$ cat src/rtl/router_in_fifo.sv
// router_in_fifo: per-client input buffer in front of the router controller.
// Exposes empty/full/count from registered state only, returns the popped word
// on data_out one clock after the pop, and keeps sticky overflow/underflow flags.
module router_in_fifo #(
   parameter  int WIDTH  = 32,
   parameter  int DEPTH  = 8,
   localparam int ADDR_W = $clog2(DEPTH)
) (
   input  logic              clk,
   input  logic              reset,
   input  logic              push,
   input  logic [WIDTH-1:0]  data_in,
   output logic              full,
   input  logic              pop,
   output logic              empty,
   output logic [WIDTH-1:0]  data_out,
   output logic [ADDR_W:0]   count,
   output logic              overflow,
   output logic              underflow
);

   localparam logic [ADDR_W:0] FULL_COUNT = (ADDR_W + 1)'(DEPTH);

   logic [WIDTH-1:0]  mem [DEPTH];
   logic [ADDR_W-1:0] wptr;
   logic [ADDR_W-1:0] rptr;
   logic [ADDR_W:0]   count_q;
   logic [WIDTH-1:0]  data_out_q;
   logic              overflow_q;
   logic              underflow_q;

   logic              push_ok;
   logic              pop_ok;
   logic              push_drop;
   logic              pop_miss;
   logic [ADDR_W:0]   count_next;

   // Status flags come straight from the registered occupancy.
   assign full      = (count_q == FULL_COUNT);
   assign empty     = (count_q == '0);
   assign count     = count_q;
   assign data_out  = data_out_q;
   assign overflow  = overflow_q;
   assign underflow = underflow_q;

   // Qualify strobes: a push into a full FIFO is only accepted alongside a pop.
   always_comb begin
      push_ok   = push && (!full || pop);
      pop_ok    = pop && !empty;
      push_drop = push && full && !pop;
      pop_miss  = pop && empty;
   end

   // Occupancy moves only when exactly one of push/pop is effective.
   always_comb begin
      count_next = count_q;
      unique case ({push_ok, pop_ok})
         2'b10:   count_next = count_q + 1'b1;
         2'b01:   count_next = count_q - 1'b1;
         default: count_next = count_q;
      endcase
   end

   // Storage array; deliberately not cleared by reset.
   always_ff @(posedge clk) begin
      if (!reset && push_ok) begin
         mem[wptr] <= data_in;
      end
   end

   // Pointers and occupancy.
   always_ff @(posedge clk) begin
      if (reset) begin
         wptr    <= '0;
         rptr    <= '0;
         count_q <= '0;
      end else begin
         if (push_ok) begin
            wptr <= wptr + 1'b1;
         end
         if (pop_ok) begin
            rptr <= rptr + 1'b1;
         end
         count_q <= count_next;
      end
   end

   // Registered read port: loaded on an effective pop, holds otherwise (no bypass).
   always_ff @(posedge clk) begin
      if (reset) begin
         data_out_q <= '0;
      end else if (pop_ok) begin
         data_out_q <= mem[rptr];
      end
   end

   // Sticky debug flags, cleared only by reset.
   always_ff @(posedge clk) begin
      if (reset) begin
         overflow_q  <= 1'b0;
         underflow_q <= 1'b0;
      end else begin
         if (push_drop) begin
            overflow_q <= 1'b1;
         end
         if (pop_miss) begin
            underflow_q <= 1'b1;
         end
      end
   end

endmodule
$ cat config.mk
export PLATFORM = ihp-sg13g2
export DESIGN_NAME = router_in_fifo
export DESIGN_NICKNAME = d
export VERILOG_FILES = /design/src/rtl/router_in_fifo.sv
export SDC_FILE = /design/constraint.sdc
export NUM_CORES = 1
export LEC_CHECK = 0
export ABC_CLOCK_PERIOD_IN_PS = 3800
export BUFFER_PORTS_ARGS = -buffer_cell sg13g2_buf_4
export CELL_PAD_IN_SITES_DETAIL_PLACEMENT = 1
export CELL_PAD_IN_SITES_GLOBAL_PLACEMENT = 2
export CORE_ASPECT_RATIO = 2
export CORE_MARGIN = 25
export CORE_UTILIZATION = 50
export CTS_CLUSTER_SIZE = 7
export DETAILED_ROUTE_END_ITERATION = 7
export PLACE_DENSITY_LB_ADDON = 0.25
export SKIP_LAST_GASP = 1
export SYNTH_ARGS = -nofsm -noshare
export SYNTH_HDL_FRONTEND = slang
export SYNTH_SLANG_ARGS = --single-unit
$ cat constraint.sdc
create_clock -name clk -period 3.8 [get_ports clk]
set_input_delay 0.19 -clock clk [delete_from_list [all_inputs] [get_ports clk]]
set_output_delay 0.19 -clock clk [all_outputs]
set_load 0.05 [all_outputs]
-- After elaboration in Yosys (flattened, before gate mapping)
Memories as Yosys holds them, arrays and structs flattened. A register that Yosys moved wholly into a read port is not among the register bits.
Cells that the tools add are included.
- register bits: 12
- memory bits (writable): 256
- output and inout port bits: 40
- logic and storage cells: 29
- memories: 1
- $add $sub $neg: 4
- equal/unequal tests: 3
- multiplexer cells: 3
- reduce and logical (&&, ||, !) cells: 13
- memories (memory ; depth ; width ; read ports ; clocked after Yosys merged registers in ; write ports ; RTL line ; source):
    mem ; 8 ; 32 ; 1 ; 1 ; 1 ; 24 ; logic [WIDTH-1:0] mem [DEPTH];
- operator list (cell ; count):
    one-hot mux 4 bit (2 select lines) ; 1
    adder 3 x 1 -> 3 bit (second input constant) ; 2
    logical AND 1 bit ; 6
    adder 4 x 1 -> 4 bit (second input constant) ; 1
    equality test 4 bit (second input constant) ; 1
    logical NOT 1 bit ; 4
    logical NOT 4 bit ; 1
    subtractor 4 x 1 -> 4 bit (second input constant) ; 1
    equality test 2 x 1 -> 1 bit (second input constant) ; 1
    equality test 2 bit (second input constant) ; 1
    2-to-1 mux 1 bit ; 2
    nonzero test 2 bit ; 1
    logical OR 1 bit ; 1

-- Longest topological paths before layout
Gate-level depths: netlist of the first run.
- depth in word-level cells: 7
- depth in mapped cells: 9
- gate-level depth less buffers: 4

-- Worst setup path after synthesis of the first run
No wires, ideal clock.
- path kind: reg-to-reg
- start: register count_q[0], in the netlist count[0]
- end: memory mem[0][0]
- arrival time: 1.322 ns
- required time: 3.678 ns
- path slack: 2.356 ns
- cell stages (with the launch flop): 8
- buffers on the path: 3
- cell sequence: dfrbpq_1 -> buf_16 -> nand2b_2 -> nor4_2 -> or4_1 -> buf_8 -> buf_16 -> mux2_1
- cells in the longest elaborated chain, start to end: 7
- ends and longest elaborated chain (element ; RTL line ; source):
    start: declaration ; 27 ; logic [ADDR_W:0] count_q;
    start signal: assignment ; 84 ; count_q <= count_next;
    equality test 4 bit ; 39 ; assign full = (count_q == FULL_COUNT);
    logical NOT 1 bit ; 48 ; push_ok = push && (!full || pop);
    logical OR 1 bit ; 48 ;
    logical AND 1 bit ; 48 ;
    logical AND 1 bit ; 66 ; if (!reset && push_ok) begin
    2-to-1 mux 1 bit ; 66 ;
    2-to-1 mux 1 bit (not written as such) ; 67 ; mem[wptr] <= data_in;
    end: declaration ; 24 ;
Every way passes these cells.

-- Worst setup path in the final report of the first run
- start: register count_q[0], in the netlist count[0]
- end: memory mem[0][14]
Same word-level chain as after synthesis.

==> results of run 1 <==
-- worst max-delay path: stages (launching register included) --
cell             delay, ps
sg13g2_dfrbpq_1        220
sg13g2_nand2b_2        170
sg13g2_nor4_2          350
sg13g2_or4_1           370
sg13g2_buf_1           280
sg13g2_buf_1           310
sg13g2_mux2_1          230
-- state kept, by name (all words and copies together), names as in the netlist --
signal     count
rptr           3
underflow      1
mem          256
count          4
overflow       1
data_out      32
wptr           3
-- layer usage --
layer	part of all wire	track usage
Metal2	0.59	0.208
Metal3	0.40	0.115
Metal4	0.0049	0.000401
Metal5	0	0
-- area by class of cell --
cell class              count  share of cell area
repair buffers            164              0.0575
clock inverters             1            0.000180
tie cells                 300              0.0720
flip-flops and latches    300               0.486
multi-input cells         519               0.298
inverters                   6             0.00114
clock buffers              57              0.0855
-- where the power goes --
part           switching [mW]  internal [mW]
Combinational           0.317          0.427
Sequential              0.146           4.80
Clock                    1.00           2.18
-- Yosys cell counts --
| cell | n | area, um2 |
|---|---|---|
| sg13g2_nand2b_2 | 1 | 14.5 |
| sg13g2_or4_2 | 1 | 16.3 |
| sg13g2_and2_1 | 4 | 36.3 |
| sg13g2_and3_1 | 1 | 12.7 |
| sg13g2_dfrbpq_1 | 300 | 14700 |
| sg13g2_or4_1 | 2 | 29.0 |
| sg13g2_nand4_1 | 3 | 32.7 |
| sg13g2_o21ai_1 | 40 | 363 |
| sg13g2_tiehi | 1 | 7.26 |
| sg13g2_mux2_1 | 257 | 4660 |
| sg13g2_nand2b_1 | 4 | 36.3 |
| sg13g2_mux4_1 | 64 | 2440 |
| sg13g2_a21oi_1 | 72 | 653 |
| sg13g2_a21o_1 | 1 | 12.7 |
| sg13g2_a221oi_1 | 2 | 29.0 |
| sg13g2_buf_16 | 6 | 272 |
| sg13g2_nand3_1 | 6 | 54.4 |
| sg13g2_buf_1 | 58 | 421 |
| sg13g2_nor4_1 | 3 | 32.7 |
| sg13g2_inv_1 | 5 | 27.2 |
| sg13g2_nor2b_1 | 35 | 318 |
| sg13g2_nor3_1 | 2 | 18.1 |
| sg13g2_buf_4 | 2 | 29.0 |
| sg13g2_nor2_1 | 10 | 72.6 |
| sg13g2_nor4_2 | 5 | 109 |
| sg13g2_buf_8 | 13 | 307 |
| sg13g2_buf_2 | 26 | 236 |
| sg13g2_inv_2 | 1 | 7.26 |
| sg13g2_xnor2_1 | 1 | 14.5 |
| sg13g2_nand2_1 | 2 | 14.5 |
| sg13g2_xor2_1 | 3 | 43.5 |
-- metrics by stage --
| stage | setup slack, ps | hold WS [ps] | instances |
|---|---|---|---|
| finish | 1740 | 65.4 | 1347 |
| floorplan | 2360 | 299 | 1230 |
| global placement | 1640 | 276 | 1289 |
| global route | 1550 | 16.4 | 1347 |
| CTS | 1700 | 32.7 | 1347 |
| detailed placement | 1610 | 282 | 1289 |
-- kinds of logic (layout without fill, tap and decap cells) --
group,count (synthesis),count (layout)
buf+inv,111,228
mux,321,321
xor+xnor,4,4
simple gates,79,79
other cells,1,300
flops,300,300
compound gates,115,115
-- path summary, 6_finish.rpt --
check,startpoint,endpoint,slack [ps],cells past startpoint
max,count[0],mem[0][14],1740,6
min,reset,rptr[0],70,2
max reg2reg,count[0],mem[0][14],1740,6
min reg2reg,overflow,overflow,280,2
==> impl_summary.txt, run 1 <==
----------------------------------------------------
[Outcome]
  Run status ... finished clean

[Logic synthesis]
  Sequential element share of the synthesized area ... 0.587
  Count of unique library cells instantiated by Yosys ... 31
  Synthesized-area fraction occupied by and/or/nand/nor cells ... 0.0318
  Combinational family with the most area after synthesis ... multiplexers
  XOR/XNOR Fraction of Synth Area ... 0.00232
  Synthesized area ... between 20,000 and 30,000 um2
  Count of warnings emitted by yosys ... 1
  Mux contribution to synthesized area ... 0.284
  Cells after Synth ... 931
  Compound-cell area share of the yosys netlist ... 0.0423
  Syn avg cell area ... 26.9 um2
  Post-synthesis sequential element count ... 300

[Clock network]
  Buffers inserted during post-CTS setup optimization ... 0
  H-tree lvl count ... 3
  Number of instances resized during post-cts repair ... 0
  Number of buffers on the longest clock path ... 3
  Register clock-pin slew on the reported worst setup and hold paths ... around 20 ps
  Insertion delay to the later sink of the worst-skew pair ... between 200 and 300 ps
  Clock tree from TritonCTS ... built
  Cell at the root of the clock tree ... sg13g2_buf_16
  Clock buffer count from CTS ... 52
  Post-CTS Hold Fix Bufs ... 0
  Clock sink count ... 300

[Place]
  Port-buffer cells ... 75
  Area of placed instances ... 27,700 um2
  Final estimated routing congestion in global placement ... around 0.47
  HPWL after DPL ... roughly 33 mm

[Floorplanning]
  Starting density of the core ... 0.506
  Full die area ... 76,300 um2
  Number of core rows ... 83
  Ports placed on the boundary ... 76
  Core area ... just under 50,000 um2
  Die span in x ... 208 um
  Number of well taps ... 0
  Die height ... 366 um

[STA]
  Max Transition Viols Final ... 0
  Relative slew slack ... 0.618
  Pins over their fanout limit ... 0
  Worst Clk Skew ... 6.35 ps
  Post-layout min period ... 2060 ps
  Maximum achievable frequency ... 0.485 GHz
  Final-report hold violation count ... 0
  Final total negative setup slack ... 0 ps
  Final count of negative-setup-slack endpoints ... 0
  Unrepaired setup endpoints after global routing ... false
  Crit share post-route ... 0.543
  Worst Max-Slew Pin Slew ... about 960 ps

[Layout]
  ANT cells ... 0
  Area delta synth->final ... 20.9%
  Area used by multi-input combinational logic ... 9010 um2
  Highest-count cells in the layout ignoring fill and taps ... sg13g2_dfrbpq_1 (300), sg13g2_tiehi (300), sg13g2_mux2_1 (257)
  Post-layout util ... 0.612
  Register cell area after layout ... 14,700 um2
  Total non-filler cell area in the finished layout ... 30,300 um2
  Post-layout net count ... 1,379
  Fraction of final layout cells sized beyond drive strength 1 ... 0.105
  Filler instances ... roughly 2,700

[Critical path]
  Worst Setup Path Type ... flop to flop
  CP max FO ... 8
  Setup crit end kind ... flop
  Required time of the worst setup path ... between 3000 and 4000 ps
  Critical path data arrival time ... 2210 ps
  Kind of launch point of the worst setup path ... flop

[Route]
  Violation count after the first detailed-route iteration ... 297
  Via count ... 7,923
  Vias per cell ... 5.88
  Length of routed Metal4 wiring ... 219 um
  Routed wire per std cell ... 32.9 um
  DRC ... 0
  Drt pass-1 iters ... 4
  Remaining antenna violation count after routing ... 0
  Metal3 wire length ... approximately 18 mm
  DRT Wirelength ... 44.3 mm
  Wire length on Metal2 ... 26.2 mm

[Pwr]
  Static power due to leakage ... 1300 nW
  Total power consumption of the routed design ... roughly 8.9 mW
  Power per cell area ... 293 nW/um2
  Worst supply voltage drop on vdd ... 0.00305 V

[Global route]
  Remaining global-route overflow ... 0
  Maximum number of pins on one net before global-route repair ... 9
  Number of antenna violations at the first check in global routing ... 0
  First-pass GRT wire length ... a little under 70 mm
  Combined global-route utilization of all metal layers ... 0.0786
  Vias in the first global route ... about 9,000

[Min path]
  Worst min path class ... input port to flop

[Run]
  Max-Cap Viols ... 0

----------------------------------------------------
Note: power is estimated with default switching activity, not from simulation.
==> run 2, diff against run 1 <==
--- a/config.mk
+++ b/config.mk
@@ -5,13 +5,13 @@
 export SDC_FILE = /design/constraint.sdc
 export NUM_CORES = 1
 export LEC_CHECK = 0
-export ABC_CLOCK_PERIOD_IN_PS = 3800
+export ABC_CLOCK_PERIOD_IN_PS = 1900
 export BUFFER_PORTS_ARGS = -buffer_cell sg13g2_buf_4
 export CELL_PAD_IN_SITES_DETAIL_PLACEMENT = 1
 export CELL_PAD_IN_SITES_GLOBAL_PLACEMENT = 2
 export CORE_ASPECT_RATIO = 2
 export CORE_MARGIN = 25
-export CORE_UTILIZATION = 50
+export CORE_UTILIZATION = 46
 export CTS_CLUSTER_SIZE = 7
 export DETAILED_ROUTE_END_ITERATION = 7
 export PLACE_DENSITY_LB_ADDON = 0.25
==> constraint.sdc (replaced) <==
create_clock -name clk -period 1.9 [get_ports clk]
set_input_delay 0.095 -clock clk [delete_from_list [all_inputs] [get_ports clk]]
set_output_delay 0.095 -clock clk [all_outputs]
set_load 0.05 [all_outputs]
==> impl_summary.txt, run 2 (synthesis results as in run 1) <==
----------------------------------------------------
[Min path]
  Worst hold start ... data_in[10]
  Worst min path class ... input port to flop
  Hold-critical path endpoint ... mem[6][10]
  Cells on Worst Hold Path ... 2

[Clock network]
  Buffers inserted during post-CTS setup optimization ... 0
  Insertion delay to the later sink of the worst-skew pair ... 280 ps
  H-tree lvl count ... 3
  Cell at the root of the clock tree ... sg13g2_buf_16
  Number of instances resized during post-cts repair ... 0
  Number of buffers on the longest clock path ... 3
  Post-CTS Hold Fix Bufs ... 1
  Clock tree from TritonCTS ... built
  Clock buffer count from CTS ... 52
  Register clock-pin slew on the reported worst setup and hold paths ... around 20 ps
  Clock sink count ... 300

[Pwr]
  Worst supply voltage drop on vdd ... ~0.0062 V
  Static power due to leakage ... 1530 nW
  Power per cell area ... 578 nW/um2

[Floorplanning]
  Full die area ... 81,600 um2
  Starting density of the core ... 0.469
  Number of core rows ... 86
  Ports placed on the boundary ... 76
  Number of well taps ... 0
  Core area ... 53,400 um2
  Die height ... 380 um
  Die span in x ... 215 um

[Layout]
  Post-layout util ... 0.576
  Fraction of final layout cells sized beyond drive strength 1 ... 0.128
  Highest-count cells in the layout ignoring fill and taps ... sg13g2_dfrbpq_1 (300), sg13g2_tiehi (300), sg13g2_mux2_1 (257)
  Post-layout net count ... between 1,000 and 1,500
  ANT cells ... 0
  Area delta synth->final ... 22.9%
  Number of flip-flops in the largest register ... 256
  Register with the most flip-flops ... mem

[Global route]
  Maximum number of pins on one net before global-route repair ... 9
  First-pass GRT wire length ... between 60 and 70 mm
  Number of antenna violations at the first check in global routing ... 0
  Combined global-route utilization of all metal layers ... 0.0762
  Remaining global-route overflow ... 0
  Vias in the first global route ... around 9,000

[Route]
  Drt pass-1 iters ... 4
  DRT Wirelength ... 45.8 mm
  Remaining antenna violation count after routing ... 0
  DRC ... 0
  Via count ... 8,019
  Routed wire per std cell ... 33.2 um
  Violation count after the first detailed-route iteration ... around 290
  Vias per cell ... 5.82

[Outcome]
  Run status ... finished clean

[STA]
  Worst Clk Skew ... about 7.4 ps
  Final total negative setup slack ... 0 ps
  Relative slew slack ... 0.841
  Pins over their fanout limit ... 0
  Hold Worst Slack ... 45.8 ps
  Max Transition Viols Final ... 0
  Worst Max-Slew Pin Slew ... 399 ps
  Final-report hold violation count ... 0
  Crit share post-route ... 0.845
  Maximum achievable frequency ... around 0.62 GHz
  Post-layout min period ... 1610 ps
  Final count of negative-setup-slack endpoints ... 0
  Unrepaired setup endpoints after global routing ... false
  Worst-case setup margin in the final layout ... 294 ps

[Critical path]
  Start of the worst register-to-register path ... count[0]
  Depth of the worst register-to-register path ... 7
  CP max FO ... 8
  Critical register-to-register path endpoint ... mem[5][13]
  Required time of the worst setup path ... 2060 ps
  Delay of the slowest cell on the worst path ... 260 ps
  Crit path max-delay cell type ... sg13g2_nor4_2
  Setup slack of the most critical reg-to-reg path ... 290 ps
  Setup crit end kind ... flop
  Chain of cells forming the critical path ... nand2b_2 > nor4_2 > buf_1 > nor4_2 > buf_2 > buf_2 > mux2_1
  Worst Setup Path Type ... flop to flop
  Critical path data arrival time ... 1760 ps
  Kind of launch point of the worst setup path ... flop

[Place]
  HPWL after DPL ... 34.5 mm
  Final estimated routing congestion in global placement ... between 0.5 and 0.6
  Post-place setup slack ... 320 ps
  Port-buffer cells ... 75

[Run]
  Max-Cap Viols ... 0

----------------------------------------------------
## run 2: cell count changes in the layout (fill, tap and decap cells not counted), sizes merged
cell / before / now
buf: 221 / 246
dlygate4sd3: 0 / 7
## run 2: worst max-delay path by stage
| stage | slack [ps] | endpoint | startpoint |
|---|---|---|---|
| finish | 290 | mem[5][13] | count[0] |
| global route | 190 | mem[0][26] | count[0] |
| floorplan | 460 | mem[0][0] | count[0] |
| CTS | 300 | mem[5][10] | count[0] |
| global placement | 350 | mem[5][16] | count[0] |
| detailed placement | 320 | mem[7][15] | count[0] |
## run 2: layout make-up
cell class | count | area (um2)
Inverter | 6 | 34.5
Fill cell | 3015 | 22600
Clock buffer | 57 | 2590
Clock inverter | 1 | 5.44
Timing Repair Buffer | 196 | 2240
Sequential cell | 300 | 14700
Tie cell | 300 | 2180
Multi-Input combinational cell | 519 | 9010
## run 2: through the flow
stage	total power, mW	cells	area [um2]
floorplan	11.0	1230	27200
global placement	11.4	1314	28000
detailed placement	11.5	1314	28000
CTS	17.9	1373	30700
global route	18.3	1379	30800
finish	17.8	1379	30800
## run 2: critical path: cells and delay by family, from the launching register on
family | cells | cell delay [ps]
AND/OR/NAND/NOR | 3 | 460
multiplexers | 1 | 200
buffers and inverters | 3 | 590
flip-flops | 1 | 240
## run 2: metal layers
layer / routed length (um) / vias to the layer above / GRT usage
Metal5: 0 / - / 0
Metal4: 327 / 0 / 0
Metal3: 18100 / 36 / 0.106
Metal2: 27300 / 3681 / 0.209
Metal1: - / 4302 / -
## run 2: report_power, final
group | total, mW | switching [mW] | internal [mW]
clock network | 6.37 | 2.02 | 4.36
logic | 1.51 | 0.638 | 0.875
registers | 9.89 | 0.292 | 9.60
total | 17.8 | 2.95 | 14.8
==> run 3, diff against run 2 <==
--- a/config.mk
+++ b/config.mk
@@ -5,13 +5,14 @@
 export SDC_FILE = /design/constraint.sdc
 export NUM_CORES = 1
 export LEC_CHECK = 0
-export ABC_CLOCK_PERIOD_IN_PS = 1900
+export ABC_AREA = 1
+export ABC_CLOCK_PERIOD_IN_PS = 1400
 export BUFFER_PORTS_ARGS = -buffer_cell sg13g2_buf_4
 export CELL_PAD_IN_SITES_DETAIL_PLACEMENT = 1
 export CELL_PAD_IN_SITES_GLOBAL_PLACEMENT = 2
 export CORE_ASPECT_RATIO = 2
 export CORE_MARGIN = 25
-export CORE_UTILIZATION = 46
+export CORE_UTILIZATION = 37
 export CTS_CLUSTER_SIZE = 7
 export DETAILED_ROUTE_END_ITERATION = 7
 export PLACE_DENSITY_LB_ADDON = 0.25
==> constraint.sdc (replaced) <==
create_clock -name clk -period 1.4 [get_ports clk]
set_input_delay 0.07 -clock clk [delete_from_list [all_inputs] [get_ports clk]]
set_output_delay 0.07 -clock clk [all_outputs]
set_load 0.05 [all_outputs]
==> impl_summary.txt, run 3 <==
----------------------------------------------------
[Layout]
  Post-layout util ... 0.489
  Number of flip-flops in the largest register ... 256
  Post-layout net count ... 2,058
  Filler instances ... 4,449
  Total non-filler cell area in the finished layout ... about 32,000 um2
  Most common cell after layout, fill and taps aside ... sg13g2_tiehi
  Area delta synth->final ... 30.1%
  Area used by multi-input combinational logic ... between 8000 and 9000 um2
  Register with the most flip-flops ... mem
  Fraction of final layout cells sized beyond drive strength 1 ... 0.137
  Highest-count cells in the layout ignoring fill and taps ... sg13g2_tiehi (300), sg13g2_dfrbpq_1 (296), sg13g2_nand2_1 (289)
  Register cell area after layout ... 14,700 um2
  ANT cells ... 0

[Route]
  Violation count after the first detailed-route iteration ... 487
  DRT Wirelength ... slightly below 60 mm
  Length of routed Metal4 wiring ... 685 um
  Via count ... around 11,000
  DRC ... 0
  Drt pass-1 iters ... 4
  Vias per cell ... ~5.6
  Routed wire per std cell ... 28.7 um
  Remaining antenna violation count after routing ... 0
  Wire length on Metal2 ... roughly 35 mm
  Metal3 wire length ... 22.4 mm

[Pwr]
  Worst supply voltage drop on vdd ... about 0.02 V
  Power per cell area ... 806 nW/um2
  Static power due to leakage ... 2150 nW

[Clock network]
  Register clock-pin slew on the reported worst setup and hold paths ... ~20 ps
  Clock tree from TritonCTS ... built
  Number of buffers on the longest clock path ... 3
  Cell at the root of the clock tree ... sg13g2_buf_16
  Clock buffer count from CTS ... 52
  Insertion delay to the later sink of the worst-skew pair ... 280 ps
  Clock sink count ... 300
  H-tree lvl count ... 3

[Place]
  HPWL after DPL ... 43.9 mm
  Final estimated routing congestion in global placement ... 0.491
  Area of placed instances ... ~29,000 um2
  Port-buffer cells ... 75

[Floorplanning]
  Die height ... 417 um
  Starting density of the core ... 0.376
  Full die area ... 97,500 um2
  Core area ... 66,400 um2
  Number of core rows ... 96
  Number of well taps ... 0
  Ports placed on the boundary ... 76
  Die span in x ... around 230 um

[STA]
  Unrepaired setup endpoints after global routing ... true
  Worst Clk Skew ... 6.07 ps
  Pins over their fanout limit ... 0
  Final total negative setup slack ... 0 ps
  Max Transition Viols Final ... 0
  Worst Max-Slew Pin Slew ... between 200 and 300 ps
  Final count of negative-setup-slack endpoints ... 0
  Final-report hold violation count ... 0
  Post-layout min period ... 1350 ps
  Maximum achievable frequency ... 0.741 GHz
  Relative slew slack ... 0.882
  Crit share post-route ... 0.965

[Logic synthesis]
  Combinational family with the most area after synthesis ... simple AND/OR/NAND/NOR gates
  Synthesized area ... 25,000 um2
  XOR/XNOR Fraction of Synth Area ... 0.00116
  Count of warnings emitted by yosys ... 1
  Post-synthesis sequential element count ... 300
  Count of unique library cells instantiated by Yosys ... 24
  Largest area contributor in the netlist ... sg13g2_dfrbpq_1
  Most instantiated cells after synthesis ... sg13g2_nand2_1 (302), sg13g2_dfrbpq_1 (300), sg13g2_o21ai_1 (253), sg13g2_a21oi_1 (119), sg13g2_nand3_1 (117)
  Cell with the most instances after synthesis ... sg13g2_nand2_1
  Synthesized-area fraction occupied by and/or/nand/nor cells ... 0.197
  Largest cells by area after synthesis ... sg13g2_dfrbpq_1 (59%), sg13g2_o21ai_1 (9.2%), sg13g2_nand2_1 (8.8%)
  Share of Yosys cell area claimed by the top area cell type ... 0.589
  Mux contribution to synthesized area ... 0.000727
  Cells after Synth ... 1,482
  Compound-cell area share of the yosys netlist ... 0.152
  Most common flop cell mapped by yosys ... sg13g2_dfrbpq_1
  Sequential element share of the synthesized area ... 0.589
  Syn avg cell area ... 16.8 um2

[Critical path]
  Required time of the worst setup path ... 1550 ps
  Depth of the worst register-to-register path ... 11
  CP max FO ... 6
  Setup crit end kind ... flop
  Chain of cells forming the critical path ... nor2_2 > nand2_2 > nor2_2 > nand2_2 > nand2_2 > nor3_2 > and2_2 > buf_4 > buf_1 > nor2_1 > a21oi_1
  Start of the worst register-to-register path ... count[0]
  Crit path max-delay cell type ... sg13g2_and2_2
  Critical register-to-register path endpoint ... mem[6][0]
  Critical path data arrival time ... 1500 ps
  Worst Setup Path Type ... flop to flop
  Delay of the slowest cell on the worst path ... 210 ps
  Setup slack of the most critical reg-to-reg path ... 50 ps
  Most frequent cell on the critical path ... sg13g2_nand2_2
  Kind of launch point of the worst setup path ... flop

[Global route]
  Number of antenna violations at the first check in global routing ... 0
  First-pass GRT wire length ... 87.9 mm
  Combined global-route utilization of all metal layers ... 0.0791
  Metal2 global-route usage ... 0.219
  GR Layer Usage Metal3 ... 0.109
  Maximum number of pins on one net before global-route repair ... 9
  Most used routing layer in global routing ... Metal2
  Vias in the first global route ... 12,000
  Remaining global-route overflow ... 0
  Fraction of Metal4 tracks used by global routing ... 0

[Run]
  Max-Cap Viols ... 0

[Min path]
  Cells on Worst Hold Path ... 3
  Worst hold start ... data_in[4]
  Hold-critical path endpoint ... mem[6][4]
  Worst min path class ... input port to flop

[Outcome]
  Run status ... finished clean

----------------------------------------------------
==> run 3: changes by cell type in the layout (fill, tap and decap cells not counted), sizes merged, moves of 94 or more <==
cell / previous run / this run
mux2: 257 / 1
buf: 246 / 357
o21ai: 40 / 253
nand2: 2 / 311
nand3: 6 / 117
nand2b: 5 / 99
==> run 3: area by class of cell <==
cell class | instances | area share
tie | 300 | 0.0671
inverter | 49 | 0.00849
clock inverter | 1 | 0.000168
clock buffer | 61 | 0.0805
timing repair buffer | 299 | 0.120
sequential | 300 | 0.453
multi-input combinational | 1020 | 0.271
==> run 3: per-stage QoR <==
stage	total power [mW]	instances	setup WS [ps]	hold WS, ps
3_5_place_dp	17.5	1949	-90.2	260
3_3_place_gp	17.3	1948	8.44	256
5_1_grt	27.1	2030	-54.9	96.6
6_report	26.2	2030	49.6	116
2_1_floorplan	16.1	1781	-0.242	184
4_1_cts	26.3	2016	14.9	51.2
==> run 3: routing by layer <==
layer	vias up	share of wire
Metal5	-	0.00065
Metal4	8	0.012
Metal3	110	0.38
Metal2	5244	0.60
Metal1	6031	-
==> run 3: what timing repair did <==
item / CTS / global route
endpoints found under the hold margin: 3 / 0
pin swaps: 1 / 5
endpoints found under the setup margin: 24 / 217
hold buffers: 3 / 0
gates cloned: 0 / 0
resized for setup: 4 / 74
setup buffers: 2 / 14
==> run 3: worst max-delay path: cells and delay by family, from the launching register on <==
family / cells / cell delay, ps
flops: 1 / 180
simple gates: 8 / 690
buf+inv: 2 / 270
compound gates: 1 / 70
==> run 3: kinds of logic (layout without fill, tap and decap cells) <==
group / Yosys count / count (layout)
other: 1 / 300
multiplexers: 1 / 1
buffers and inverters: 161 / 410
AO/OA/AOI/OAI: 406 / 406
XOR/XNOR: 2 / 2
AND/OR/NAND/NOR: 611 / 611
flip-flops: 300 / 300
==> run 3: report_power, final <==
group,switching [mW],total (mW),internal [mW]
Clock,2.83,8.77,5.95
Combinational,2.11,3.49,1.38
Sequential,0.460,13.9,13.4
==> run 3: how the worst max path moves through the flow <==
stage | from | endpoint | cells past startpoint
after global placement | rptr[0] | data_out[12] | 8
final | count[0] | mem[6][0] | 11
after floorplan | count[0] | mem[1][23] | 14
after detailed placement | count[2] | mem[1][10] | 14
after CTS | count[2] | mem[5][22] | 14
after global routing | count[1] | mem[5][8] | 14
